===== config.mk =====
export PLATFORM = ihp-sg13g2
export DESIGN_NAME = shift_rotate_seq
export DESIGN_NICKNAME = d
export VERILOG_FILES = /design/src/rtl/shift_rotate_seq.sv
export SDC_FILE = /design/constraint.sdc
export NUM_CORES = 1
export LEC_CHECK = 0
export ABC_AREA = 0
export BUFFER_PORTS_ARGS = -buffer_cell sg13g2_buf_2
export CAP_MARGIN = 20
export CORE_MARGIN = 24
export CORE_UTILIZATION = 31
export DETAILED_ROUTE_END_ITERATION = 10
export SETUP_SLACK_MARGIN = 0.15
export SLEW_MARGIN = 25
export SYNTH_ARGS = -nofsm -noshare
export SYNTH_HDL_FRONTEND = slang
export SYNTH_SLANG_ARGS = --single-unit

===== constraint.sdc =====
create_clock -name clock -period 1.45 [get_ports clock]
set_input_delay 0.435 -clock clock [delete_from_list [all_inputs] [get_ports clock]]
set_output_delay 0.435 -clock clock [all_outputs]
set_load 0.02 [all_outputs]

===== src/rtl/shift_rotate_seq.sv =====
// Multi-cycle shift/rotate sequencer: one bit of SHR/SHRA/SHL/ROR/ROL per clock.
// Operand, opcode and count are latched on an accepted start; done pulses once Rz holds the final value.
module shift_rotate_seq #(
  parameter int WIDTH = 32,
  parameter int CNT_W = 5
) (
  input  logic             clock,
  input  logic             reset_n,
  input  logic             start,
  input  logic [2:0]       op,
  input  logic [WIDTH-1:0] Ra,
  input  logic [31:0]      amount,
  output logic [WIDTH-1:0] Rz,
  output logic             busy,
  output logic             done,
  output logic             illegal
);

  typedef enum logic [1:0] {
    ST_IDLE = 2'd0,
    ST_RUN  = 2'd1,
    ST_DONE = 2'd2
  } state_t;

  localparam logic [CNT_W-1:0] CNT_ZERO = CNT_W'(0);
  localparam logic [CNT_W-1:0] CNT_ONE  = CNT_W'(1);

  state_t           state_q, state_d;
  logic [WIDTH-1:0] rz_q, rz_d;
  logic [CNT_W-1:0] cnt_q, cnt_d;
  logic [2:0]       op_q, op_d;
  logic             illegal_q, illegal_d;
  logic             busy_q, busy_d;
  logic             done_q, done_d;
  logic             ready_s;
  logic             amount_unused_s;

  // Only the low count bits matter; the rest of amount is deliberately dropped.
  assign amount_unused_s = ^amount[31:CNT_W];

  function automatic logic [WIDTH-1:0] step_fn(input logic [WIDTH-1:0] v, input logic [2:0] o);
    logic [WIDTH-1:0] r;
    case (o)
      3'b000:  r = {1'b0, v[WIDTH-1:1]};
      3'b001:  r = {v[WIDTH-1], v[WIDTH-1:1]};
      3'b010:  r = {v[WIDTH-2:0], 1'b0};
      3'b011:  r = {v[0], v[WIDTH-1:1]};
      3'b100:  r = {v[WIDTH-2:0], v[WIDTH-1]};
      default: r = v;
    endcase
    return r;
  endfunction

  assign ready_s = (state_q == ST_IDLE) || (state_q == ST_DONE);

  // Next-state and datapath update.
  always_comb begin
    state_d   = state_q;
    rz_d      = rz_q;
    cnt_d     = cnt_q;
    op_d      = op_q;
    illegal_d = illegal_q;
    if (ready_s && start) begin
      rz_d      = Ra;
      op_d      = op;
      cnt_d     = amount[CNT_W-1:0];
      illegal_d = (op > 3'b100);
      if ((amount[CNT_W-1:0] == CNT_ZERO) || (op > 3'b100)) begin
        state_d = ST_DONE;
      end else begin
        state_d = ST_RUN;
      end
    end else begin
      case (state_q)
        ST_IDLE: state_d = ST_IDLE;
        ST_RUN: begin
          rz_d  = step_fn(rz_q, op_q);
          cnt_d = cnt_q - CNT_ONE;
          if (cnt_q == CNT_ONE) begin
            state_d = ST_DONE;
          end else begin
            state_d = ST_RUN;
          end
        end
        ST_DONE: state_d = ST_IDLE;
        default: state_d = ST_IDLE;
      endcase
    end
    busy_d = (state_d == ST_RUN);
    done_d = (state_d == ST_DONE);
  end

  // State and output registers; reset abandons any operation in flight.
  always_ff @(posedge clock or negedge reset_n) begin
    if (!reset_n) begin
      state_q   <= ST_IDLE;
      rz_q      <= {WIDTH{1'b0}};
      cnt_q     <= CNT_ZERO;
      op_q      <= 3'b000;
      illegal_q <= 1'b0;
      busy_q    <= 1'b0;
      done_q    <= 1'b0;
    end else begin
      state_q   <= state_d;
      rz_q      <= rz_d;
      cnt_q     <= cnt_d;
      op_q      <= op_d;
      illegal_q <= illegal_d;
      busy_q    <= busy_d;
      done_q    <= done_d;
    end
  end

  assign Rz      = rz_q;
  assign busy    = busy_q;
  assign done    = done_q;
  assign illegal = illegal_q;

endmodule

* Yosys cells after proc, flatten, opt, wreduce, memory -nomap -nowiden
Index checks and enable logic that the tools add are counted.
** Cells by class
- $add $sub $neg :: 1
- Order comparisons :: 1
- Equal/unequal tests :: 10
- Multiplexer cells :: 9
- Reduce and logical (&&, ||, !) cells :: 11
** Operator list (count)
- 32-bit case mux with 5 select lines :: 1
- 32-bit two-way mux :: 2
- 5-bit two-way mux :: 2
- 2-bit two-way mux :: 4
- 3-bit by 2-bit == test with 1-bit output (second input constant) :: 2
- 6-bit nonzero test :: 1
- 5-bit by 1-bit == test with 1-bit output (second input constant) :: 1
- 5-bit zero test :: 1
- 5-bit nonzero test :: 1
- 5-bit by 1-bit subtractor with 5-bit output (second input constant) :: 1
- 2-bit by 1-bit == test with 1-bit output (second input constant) :: 2
- 2-bit == test (second input constant) :: 2
- 3-bit by 1-bit == test with 1-bit output (second input constant) :: 1
- 3-bit == test (second input constant) :: 1
- 3-bit greater-than comparator (second input constant) :: 1
- 3-bit zero test :: 1
- 3-bit AND reduction :: 1
- 2-bit zero test :: 1
- 1-bit logical OR :: 2
- 2-bit != test (second input constant) :: 1
- 2-bit AND reduction :: 1
- 2-bit nonzero test :: 1
- 1-bit logical AND :: 1
** Word-level totals
- Flip-flop bits (word level) :: 45
- Bits of input ports :: 70
- Output and inout port bits :: 35
- Logic and storage cells :: 40

* Depth between registers and ports, before layout
Gate-level depths: netlist of the first run.
- Depth after elaboration :: 5
- Mapped depth :: 6
- Gate-level depth less buffers :: 4

* Worst setup path after synthesis of the first run
No wires, ideal clock.
- Path type :: in2reg
- Start point :: in start
- End point :: reg rz_q[0], in the netlist Rz[0]
- Setup time :: 128 ps
- Data arrival time :: 980 ps
- Required time :: 1322 ps
- Slack :: 342 ps
- Stages :: 6
- Path buffers :: 2
- Path through :: nor2b_1 > buf_4 > a21o_1 > buf_8 > o21ai_1 > o21ai_1
** Between the ends
- Cells in the longest elaborated chain, start to end :: 3
- Elaborated cells between the ends (all ways) :: 5
- Those cells by class :: 1 x mux; 4 x reduce/logical
** RTL lines
- start: declaration :: line 9 : input logic start,
- 1-bit logical AND * :: line 63 : if (ready_s && start) begin
- 6-bit nonzero test (no source line) / 2-bit nonzero test (equally long branches)
- 2-bit AND reduction (no source line)
- end signal: assignment :: line 97 : rz_q <= {WIDTH{1'b0}};
- end signal: assignment :: line 105 : rz_q <= rz_d;
- end: declaration :: line 29 : logic [WIDTH-1:0] rz_q, rz_d;
Every way passes the cells marked *; elsewhere a longest branch is shown, timed or not.
A chain may end at the register's enable or synchronous reset.

* Worst setup path after layout of the first run
- Start point :: reg op_q[1]
- End point :: reg rz_q[5], in the netlist Rz[5]
** Between the ends
- Cells in the longest elaborated chain, start to end :: 4
- Elaborated cells between the ends (all ways) :: 10
- Those cells by class :: 4 x eq/ne; 3 x mux; 3 x reduce/logical
** RTL lines
- start: declaration :: line 31 : logic [2:0] op_q, op_d;
- start signal: assignment :: line 107 : op_q <= op_d;
- 3-bit == test, or another cell as far along :: line 43 : case (o)
- 32-bit case mux with 5 select lines :: line 43
- 32-bit two-way mux :: line 74 : case (state_q)
- 32-bit two-way mux :: line 63
Several ways; a longest one is shown, not always the timed one. The select of a mux whose other input is x is not followed.

==> flow_summary.toml, run 1 <==
[logic_synthesis]
synthFlopType = "dfrbpq_1"
yosysWarnings = 1
syn_nets = 335
yosysSeqAreaShare = 0.463
syn_area_um2 = 4550
avgSynthCellArea_um2 = 17.2
synth-seq-cells = 43
netlist_instances = 265
synthDistinctLibCells = 26

[floorplanning]
die_h_um = 169
start_util = 0.321
row_count = 31
die-area_um2 = 28600
die_w_um = 169
nWellTaps = 0
design.core.area_um2 = 14200
ioPinCount = 105

[worst_setup_path]
cp-start-kind = "register"
criticalPathCategory = "reg2reg"
cp.arrival_ns = 1.29
crit_path_end_kind = "register"
crit_fanout = 8
cp_data_required_time_ns = 1.55

[sta]
grt_setup_unrepaired = "no"
skew_ns = 0.00384
maxSlewHeadroom = 0.879
finalHoldViolCount = 0
layout_min_cycle_time_ns = 1.19
setup_viol = 0
drv_fanout = 0
fin_crit_sh = 0.819
tightestPinTransition_ns = 0.304
fmax_mhz = 842
fin_tns_setup_ns = 0
slew_violations = 0

[clocking]
numCtsBuffers = 9
cts_root_buf = "buf_4"
cts_hold_buffers = 0
tritoncts = "built"
insertion_delay_ns = 0.23
cts_max_level = 3
clock_path_buffers = 2
path_clk_slew_ns = 0.05
cts_sinks = 43

[power_and_ir_drop]
p_comb_frac = 0.490
p_sw_w = 0.00223
sw_frac_of_total = 0.345
internal_power_w = 0.00424
clkPwrFrac = 0.081
peakVddDrop_uv = 12700
p_per_area_nw_per_um2 = 1190
p_seq_frac = 0.429
p_leak_nw = 567

[finish]
regArea_um2 = 2110
diodes = 0
final_cells = 378
layout-drive-gt1-share = 0.286
nets = 445
syn_to_final_growth_pct = 19.8
fillCellCount = 943
multi_input_area_um2 = 2030

[drt]
final_antenna_net_count = 0
initialDrtViolationCount = 101
wl_per_cell_um = 28.4
drcViolationCount = 0
routed_wl_um = 10700
vias_per_cell = 5.78
first_pass_iters = 6
vias = 2185

[global_route]
grt_pass1_vias = 2356
grt_max_degree = 9
antenna_found_initial = 0
track_usage = 0.0515
grt_pass1_wl_um = 16100
grt_overflow_total = 0

[job]
drv_cap = 0

[hold_path]
min_path_type = "reg2reg"

[run_status]
status = "finished, final reports clean"

[place]
io_buffers = 77
gp_congestion = 0.522
dp_cells = 358
dp_hpwl_um = 8730
state kept, by name, indices dropped and copies added, names as in the netlist:
name,count
Rz,32
cnt_q,5
op_q,3
done,1
illegal,1
state_q,1
worst max-delay path, cell delays in order, from the launching register on:
cell      delay, ns
dfrbpq_1       0.19
buf_1          0.12
o21ai_1        0.20
a21o_1         0.27
buf_8          0.13
o21ai_1        0.06
o21ai_1        0.10
layout by cell type (no fill, tap or decap), types with 2 or more instances in the layout:
master     n
and2_1     2
a221oi_1   4
buf_1     28
buf_2     83
nor2_1    23
mux2_2     6
dfrbpq_1  42
a22oi_1   11
nand2b_1   5
nor3_1     2
nor2b_2    2
nor4_1     3
buf_8      4
inv_1     19
nand2_1   30
nor2b_1    2
buf_4     11
xnor2_1    3
o21ai_1   65
mux2_1    27
cell usage after synthesis, drive strengths merged, types with 2 or more instances:
master,instances,area share
and2,2,0.0040
inv,14,0.017
nand2,30,0.048
a22oi,11,0.026
xnor2,3,0.0096
nand2b,5,0.010
nor2,23,0.037
mux2,33,0.13
nor2b,4,0.0096
o21ai,65,0.13
dfrbpq,43,0.46
buf,18,0.075
a221oi,4,0.013
nor4,3,0.0072
nor3,2,0.0040
power groups by stage:
stage	Sequential (W)	Clock (W)	Combinational [W]
floorplan	0.00299	0	0.00222
global placement	0.00278	0	0.00308
detailed placement	0.00280	0	0.00311
CTS	0.00278	0.000544	0.00316
global route	0.00284	0.000594	0.00349
finish	0.00277	0.000525	0.00317
cell families (layout without fill, tap and decap cells):
| family | Yosys count | count (layout) | synth area share |
|---|---|---|---|
| buffers and inverters | 32 | 145 | 0.0913 |
| muxes | 33 | 33 | 0.134 |
| xor gates and xnor gates | 4 | 4 | 0.0128 |
| and+or+nand+nor | 71 | 71 | 0.124 |
| AOI/OAI and AO/OA | 82 | 82 | 0.175 |
| DFF | 43 | 43 | 0.463 |
timing repair:
item / CTS / global route
cloned: 0 / 0
endpoints found under the setup margin: 1 / 7
pin swaps: 0 / 1
gates resized for setup: 0 / 2
setup buffers: 2 / 4
hold endpoints to repair: 0 / 0
layout make-up:
| class | count | area share |
|---|---|---|
| multi-input combinational | 190 | 0.372 |
| inverter | 14 | 0.0140 |
| clock buffer | 9 | 0.0240 |
| sequential | 43 | 0.387 |
| timing repair buffer | 117 | 0.198 |
| clock inverter | 5 | 0.00499 |
final timing paths:
check / startpoint / end / slack [ns] / cells past startpoint
worst max register to register: op_q[1] / Rz[5] / 0.26 / 6
worst max-delay path: op_q[1] / Rz[5] / 0.26 / 6
min in group asynchronous: reset_n / op_q[2] / 0.45 / 1
worst min register to register: illegal / illegal / 0.30 / 2
worst min-delay path: illegal / illegal / 0.30 / 2
max in group asynchronous: reset_n / state_q[0] / 0.70 / 2
per-layer routing:
metal	wire [µm]	track usage	part of all wire
Metal5	0	0	0
Metal4	81	0	0.0075
Metal3	5210	0.0898	0.49
Metal2	5440	0.119	0.51
stage by stage:
step | area [µm²] | total power, W | setup WS, ns | hold slack [ns] | util
2_1_floorplan | 4550 | 0.00521 | 0.342 | 0.322 | -
3_3_place_gp | 5230 | 0.00587 | 0.0587 | 0.275 | 0.369
3_5_place_dp | 5230 | 0.00591 | 0.0305 | 0.286 | 0.369
4_1_cts | 5410 | 0.00649 | 0.224 | 0.300 | 0.382
5_1_grt | 5450 | 0.00693 | 0.155 | 0.312 | 0.385
6_report | 5450 | 0.00647 | 0.262 | 0.296 | 0.385
(Power assumes the default switching activity.)
==> run 2: changes to the inputs <==
--- a/config.mk
+++ b/config.mk
@@ -5,7 +5,7 @@
 export SDC_FILE = /design/constraint.sdc
 export NUM_CORES = 1
 export LEC_CHECK = 0
-export ABC_AREA = 0
+export ABC_AREA = 1
 export BUFFER_PORTS_ARGS = -buffer_cell sg13g2_buf_2
 export CAP_MARGIN = 20
 export CORE_MARGIN = 24
==> constraint.sdc (replaced) <==
create_clock -name clock -period 1.2 [get_ports clock]
set_input_delay 0.36 -clock clock [delete_from_list [all_inputs] [get_ports clock]]
set_output_delay 0.36 -clock clock [all_outputs]
set_load 0.02 [all_outputs]
==> run 2 against run 1 <==
Net effect: non-clock buffer count grew 42; critical path depth grew 6; sequential power increased by 23%; via count grew 32%; total power increased by 43%; register-to-register slack got worse by 0.12 ns; critical endpoint is now Rz[16]; synthesized cell count up 48%; die area up 9.0%; highest routed layer unchanged; combinational power is 64% higher; routed wire length increased by 20%; fmax rose by 13%.
==> flow_summary.toml, run 2 <==
[sta]
fin_crit_sh = 0.878
drv_fanout = 0
skew_ns = 0.00538
finalHoldViolCount = 0
grt_setup_unrepaired = "yes"
tightestPinTransition_ns = 0.216
layout_min_cycle_time_ns = 1.05
setup_viol = 0
fmax_mhz = 949
slew_violations = 0
fin_tns_setup_ns = 0
maxSlewHeadroom = 0.914

[logic_synthesis]
syn_nets = 461
synth_comb_area_leader = "simple AND/OR/NAND/NOR gates"
synth-seq-cells = 43
yosysSeqAreaShare = 0.411
avgSynthCellArea_um2 = 13.1
yosysWarnings = 1
netlist_instances = 391
synth_common_cells = "nand2_1, nand3_1, dfrbpq_1"
synth_top_cells_by_area = "dfrbpq_1, nand2_1, nand3_1"
synthFlopType = "dfrbpq_1"
synth-compound-area-share = 0.0336
synth_simple_gate_area_frac = 0.458
syn_area_um2 = 5130
synth.most_common_cell = "nand2_1"
synth-xor-area-share = 0.00849
yosysTopAreaCellShare = 0.411
synthDistinctLibCells = 21
synth_mux_area_frac = 0.00354
synth.largest_area_cell = "dfrbpq_1"

[drt]
initialDrtViolationCount = 149
route.metal3.wl_um = 5870
final_antenna_net_count = 0
wl_metal4_um = 147
wl_per_cell_um = 23.8
first_pass_iters = 4
topRoutingLayerUsed = "Metal4"
vias = 2884
routed_wl_um = 12800
drcViolationCount = 0
vias_per_cell = 5.35
metal2_length_um = 6830

[floorplanning]
nWellTaps = 0
start_util = 0.321
die-area_um2 = 31200
design.core.area_um2 = 16000
row_count = 33
ioPinCount = 105
die_h_um = 177
die_w_um = 177

[worst_setup_path]
criticalPathCategory = "reg2reg"
cp.arrival_ns = 1.17
crit_path_end_kind = "register"
slowest_stage = "dfrbpq_2"
r2r_start = "state_q[0]"
timing.rr.end = "Rz[16]"
r2r_cells = 12
cp-start-kind = "register"
cp_data_required_time_ns = 1.31
crit_fanout = 6
path_cells = "inv_2 -> nand2_2 -> inv_4 -> nor2_2 -> inv_2 -> o21ai_1 -> buf_2 -> buf_16 -> buf_1 -> nor2_2 -> nand2_2 -> nand2_1"
reg2reg_slack_ns = 0.15
critPathMaxStageDelay_ns = 0.19

[finish]
nets = 606
mostFrequentLayoutCell = "nand2_1"
final_cells = 539
diodes = 0
post-route-util = 0.428
fillCellCount = 1037
largest_reg_flops = 32
fin_area_um2 = 6840
syn_to_final_growth_pct = 33.3
layout-drive-gt1-share = 0.332
final_cell_mix = "nand2_1, buf_2, nand3_1"

[place]
gp_congestion = 0.517
dp_cells = 502
post_dp_cell_area_um2 = 6180
dp_hpwl_um = 9950
io_buffers = 77

[clocking]
cts_max_level = 3
insertion_delay_ns = 0.23
clock_path_buffers = 2
cts_root_buf = "buf_4"
cts_hold_buffers = 0
numCtsBuffers = 9
path_clk_slew_ns = 0.05
cts_sinks = 43
tritoncts = "built"

[hold_path]
min_path_type = "reg2reg"
min_path_cells = 2
min_to = "illegal"
hold_start = "illegal"

[global_route]
antenna_found_initial = 0
grt_max_degree = 9
grt_pass1_vias = 2869
track_usage = 0.0551
grt_pass1_wl_um = 19300
grt_overflow_total = 0

[power_and_ir_drop]
total_power_w = 0.00924
p_per_area_nw_per_um2 = 1350
p_leak_nw = 612
peakVddDrop_uv = 13800

[run_status]
status = "finished, final reports clean"

[job]
drv_cap = 0
run 2: cell count changes in the layout (fill, tap and decap cells not counted), sizes merged, moves of 2 or more:
cell,change
nand2,+113
nor2b,-2
inv,-2
mux2,-32
and2,-2
a21oi,+6
a22oi,-11
nand3,+69
o21ai,-53
nand2b,-4
nor4,-3
nor2,+47
buf,+42
a221oi,-4
run 2: cell type report:
class | instances | area (µm²) | share of cell area
Inverter | 12 | 74.4 | 0.0109
Sequential cell | 43 | 2110 | 0.309
Timing Repair Buffer | 159 | 1840 | 0.269
Multi-Input combinational cell | 311 | 2650 | 0.388
Clock buffer | 9 | 131 | 0.0191
Clock inverter | 5 | 27.2 | 0.00398
run 2: how the worst max path moves through the flow:
stage	slack (ns)	depth (start not counted)	start	end
after global routing	0.07	12	state_q[0]	Rz[29]
after detailed placement	-0.13	10	start	Rz[2]
after global placement	-0.04	9	start	Rz[12]
final	0.15	12	state_q[0]	Rz[16]
after CTS	0.15	8	op_q[2]	Rz[2]
after floorplan	0.10	10	start	Rz[10]
run 2: per-layer routing:
layer	track usage	vias to the layer above
Metal2	0.134	1281
Metal5	0	-
Metal4	0	0
Metal3	0.0908	35
Metal1	-	1568
run 2: critical path: cells and delay by family (launching register included):
family	cells	cell delay, ns
buffers and inverters	6	0.38
and+or+nand+nor	5	0.29
DFF	1	0.19
AOI/OAI and AO/OA	1	0.07
run 2: cell families (layout without fill, tap and decap cells):
family                 count (synthesis)  in the layout
flip-flops                            43             43
buffers and inverters                 37            185
AO/OA/AOI/OAI                         19             19
AND/OR/NAND/NOR                      288            288
multiplexers                           1              1
XOR/XNOR                               3              3
run 2: report_power, final:
| part | total, W | switching [W] | internal [W] |
|---|---|---|---|
| Sequential | 0.00341 | 0.000436 | 0.00297 |
| Combinational | 0.00519 | 0.00257 | 0.00262 |
| Clock | 0.000641 | 0.000351 | 0.000289 |
run 2: what timing repair did:
| action | 4_1_cts | 5_1_grt |
|---|---|---|
| setup endpoints to repair | 32 | 32 |
| resized for setup | 14 | 39 |
| setup buffers | 5 | 18 |
| endpoints found under the hold margin | 0 | 0 |
| cloned | 0 | 0 |
| pin swaps | 2 | 22 |
run 2: metrics by stage:
stage | hold slack (ns) | worst slack (ns)
floorplan | 0.269 | 0.100
global placement | 0.280 | -0.0388
detailed placement | 0.283 | -0.129
CTS | 0.297 | 0.147
global route | 0.285 | 0.0744
finish | 0.292 | 0.146
==> run 3: changes to the inputs <==
--- a/config.mk
+++ b/config.mk
@@ -11,6 +11,7 @@
 export CORE_MARGIN = 24
 export CORE_UTILIZATION = 31
 export DETAILED_ROUTE_END_ITERATION = 10
+export RECOVER_POWER = 25
 export SETUP_SLACK_MARGIN = 0.15
 export SLEW_MARGIN = 25
 export SYNTH_ARGS = -nofsm -noshare
==> run 3 against run 2 <==
Net effect: first-iteration DRC count fell by 3.4%; non-clock buffer count did not move; final area fell by 0.29%; global-route usage did not move; critical path depth did not move; routed wire length barely moved; sequential power barely moved; via count barely moved; combinational power barely moved; count of clock-buffer cells in the layout did not move; hold slack barely moved; flip-flop and latch count did not move.
==> flow_summary.toml, run 3 (synthesized netlist as in run 2, its figures left out) <==
[worst_setup_path]
cp_data_required_time_ns = 1.31
crit_path_end_kind = "register"
crit_family = "buffers and inverters"
path_buf_inv = 6
path_cells = "inv_2 -> nand2_2 -> inv_4 -> nor2_2 -> inv_2 -> o21ai_1 -> buf_2 -> buf_16 -> buf_1 -> nor2_2 -> nand2_2 -> nand2_1"
slowest_stage = "dfrbpq_2"
cp-start-kind = "register"
crit_fanout = 6
critPathMaxStageDelay_ns = 0.19
cp.arrival_ns = 1.17
criticalPathCategory = "reg2reg"

[hold_path]
min_path_type = "reg2reg"

[finish]
final_cell_mix = "nand2_1, buf_2, nand3_1"
syn_to_final_growth_pct = 32.9
largest_reg_flops = 32
nets = 606
diodes = 0
fillCellCount = 1038
layout-drive-gt1-share = 0.327
mostFrequentLayoutCell = "nand2_1"
final_cells = 539

[place]
dp_hpwl_um = 9950
io_buffers = 77
dp_cells = 502
pre_cts_ws_ns = -0.129
gp_congestion = 0.517

[sta]
slew_violations = 0
finalHoldViolCount = 0
layout_min_cycle_time_ns = 1.05
fin_crit_sh = 0.877
maxSlewHeadroom = 0.893
fmax_mhz = 950
setup_viol = 0
tightestPinTransition_ns = 0.269
drv_fanout = 0
fin_ws_ns = 0.148
skew_ns = 0.00542
grt_setup_unrepaired = "yes"

[floorplanning]
die_h_um = 177
die_w_um = 177
row_count = 33
die-area_um2 = 31200
nWellTaps = 0
ioPinCount = 105
design.core.area_um2 = 16000
start_util = 0.321

[clocking]
cts_root_buf = "buf_4"
tritoncts = "built"
cts_sinks = 43
insertion_delay_ns = 0.23
clock_path_buffers = 2
cts_max_level = 3
numCtsBuffers = 9
path_clk_slew_ns = 0.05

[power_and_ir_drop]
p_per_area_nw_per_um2 = 1350
p_leak_nw = 612
peakVddDrop_uv = 13800

[global_route]
antenna_found_initial = 0
grt_overflow_total = 0
track_usage = 0.0551
grt_pass1_wl_um = 19300
grt_max_degree = 9
grt_pass1_vias = 2869

[job]
drv_cap = 0

[drt]
wl_per_cell_um = 23.8
initialDrtViolationCount = 144
wl_metal4_um = 117
routed_wl_um = 12800
metal2_length_um = 6870
drcViolationCount = 0
route.metal3.wl_um = 5860
first_pass_iters = 4
final_antenna_net_count = 0
vias = 2886
vias_per_cell = 5.35

[run_status]
status = "finished, final reports clean"
## run 3: worst paths after layout
kind / slack (ns) / cells after the start / from / to
worst max-delay path: 0.15 / 12 / state_q[0] / Rz[16]
worst min-delay path: 0.29 / 2 / illegal / illegal
worst max register to register: 0.15 / 12 / state_q[0] / Rz[16]
worst min register to register: 0.29 / 2 / illegal / illegal
max in group asynchronous: 0.30 / 3 / reset_n / Rz[14]
min in group asynchronous: 0.45 / 1 / reset_n / Rz[30]
## run 3: metrics by stage
step,total power (W),instance area (µm²),TNS (ns),hold slack (ns),util
after detailed placement,0.00774,6180,-1.30,0.283,0.386
final,0.00923,6820,0,0.292,0.427
after global placement,0.00762,6160,-0.692,0.280,0.385
after global routing,0.00993,6820,0,0.285,0.427
after CTS,0.00856,6440,0,0.297,0.403
after floorplan,0.00628,5130,0,0.269,-
## run 3: worst min-delay path, cell delays in order (launching register included)
cell	delay (ns)
dfrbpq_1	0.18
nand2_1	0.04
o21ai_1	0.04
## run 3: power by group
| group | internal, W | total, W | switching, W |
|---|---|---|---|
| sequential | 0.00297 | 0.00341 | 0.000435 |
| clock | 0.000289 | 0.000642 | 0.000353 |
| combinational | 0.00261 | 0.00518 | 0.00257 |
## run 3: final cells by class
class | instances | area, µm² | share of cell area
clock buffers | 9 | 131 | 0.0192
flip-flops and latches | 43 | 2110 | 0.310
inverters | 12 | 74.4 | 0.0109
multi-input cells | 311 | 2650 | 0.389
clock inverters | 5 | 27.2 | 0.00399
repair buffers | 159 | 1820 | 0.267
## run 3: routing by layer
metal | part of all wire | global-route usage | up-vias
Metal5 | 0 | 0 | -
Metal3 | 0.46 | 0.0908 | 31
Metal1 | - | - | 1568
Metal2 | 0.53 | 0.134 | 1287
Metal4 | 0.0091 | 0 | 0
## run 3: repair_timing
action | 4_1_cts | 5_1_grt
hold endpoints to repair | 0 | 0
pin swaps | 2 | 22
setup endpoints to repair | 32 | 32
resized for setup | 14 | 39
gates cloned | 0 | 0
hold buffers | 0 | 0
setup buffers | 5 | 18
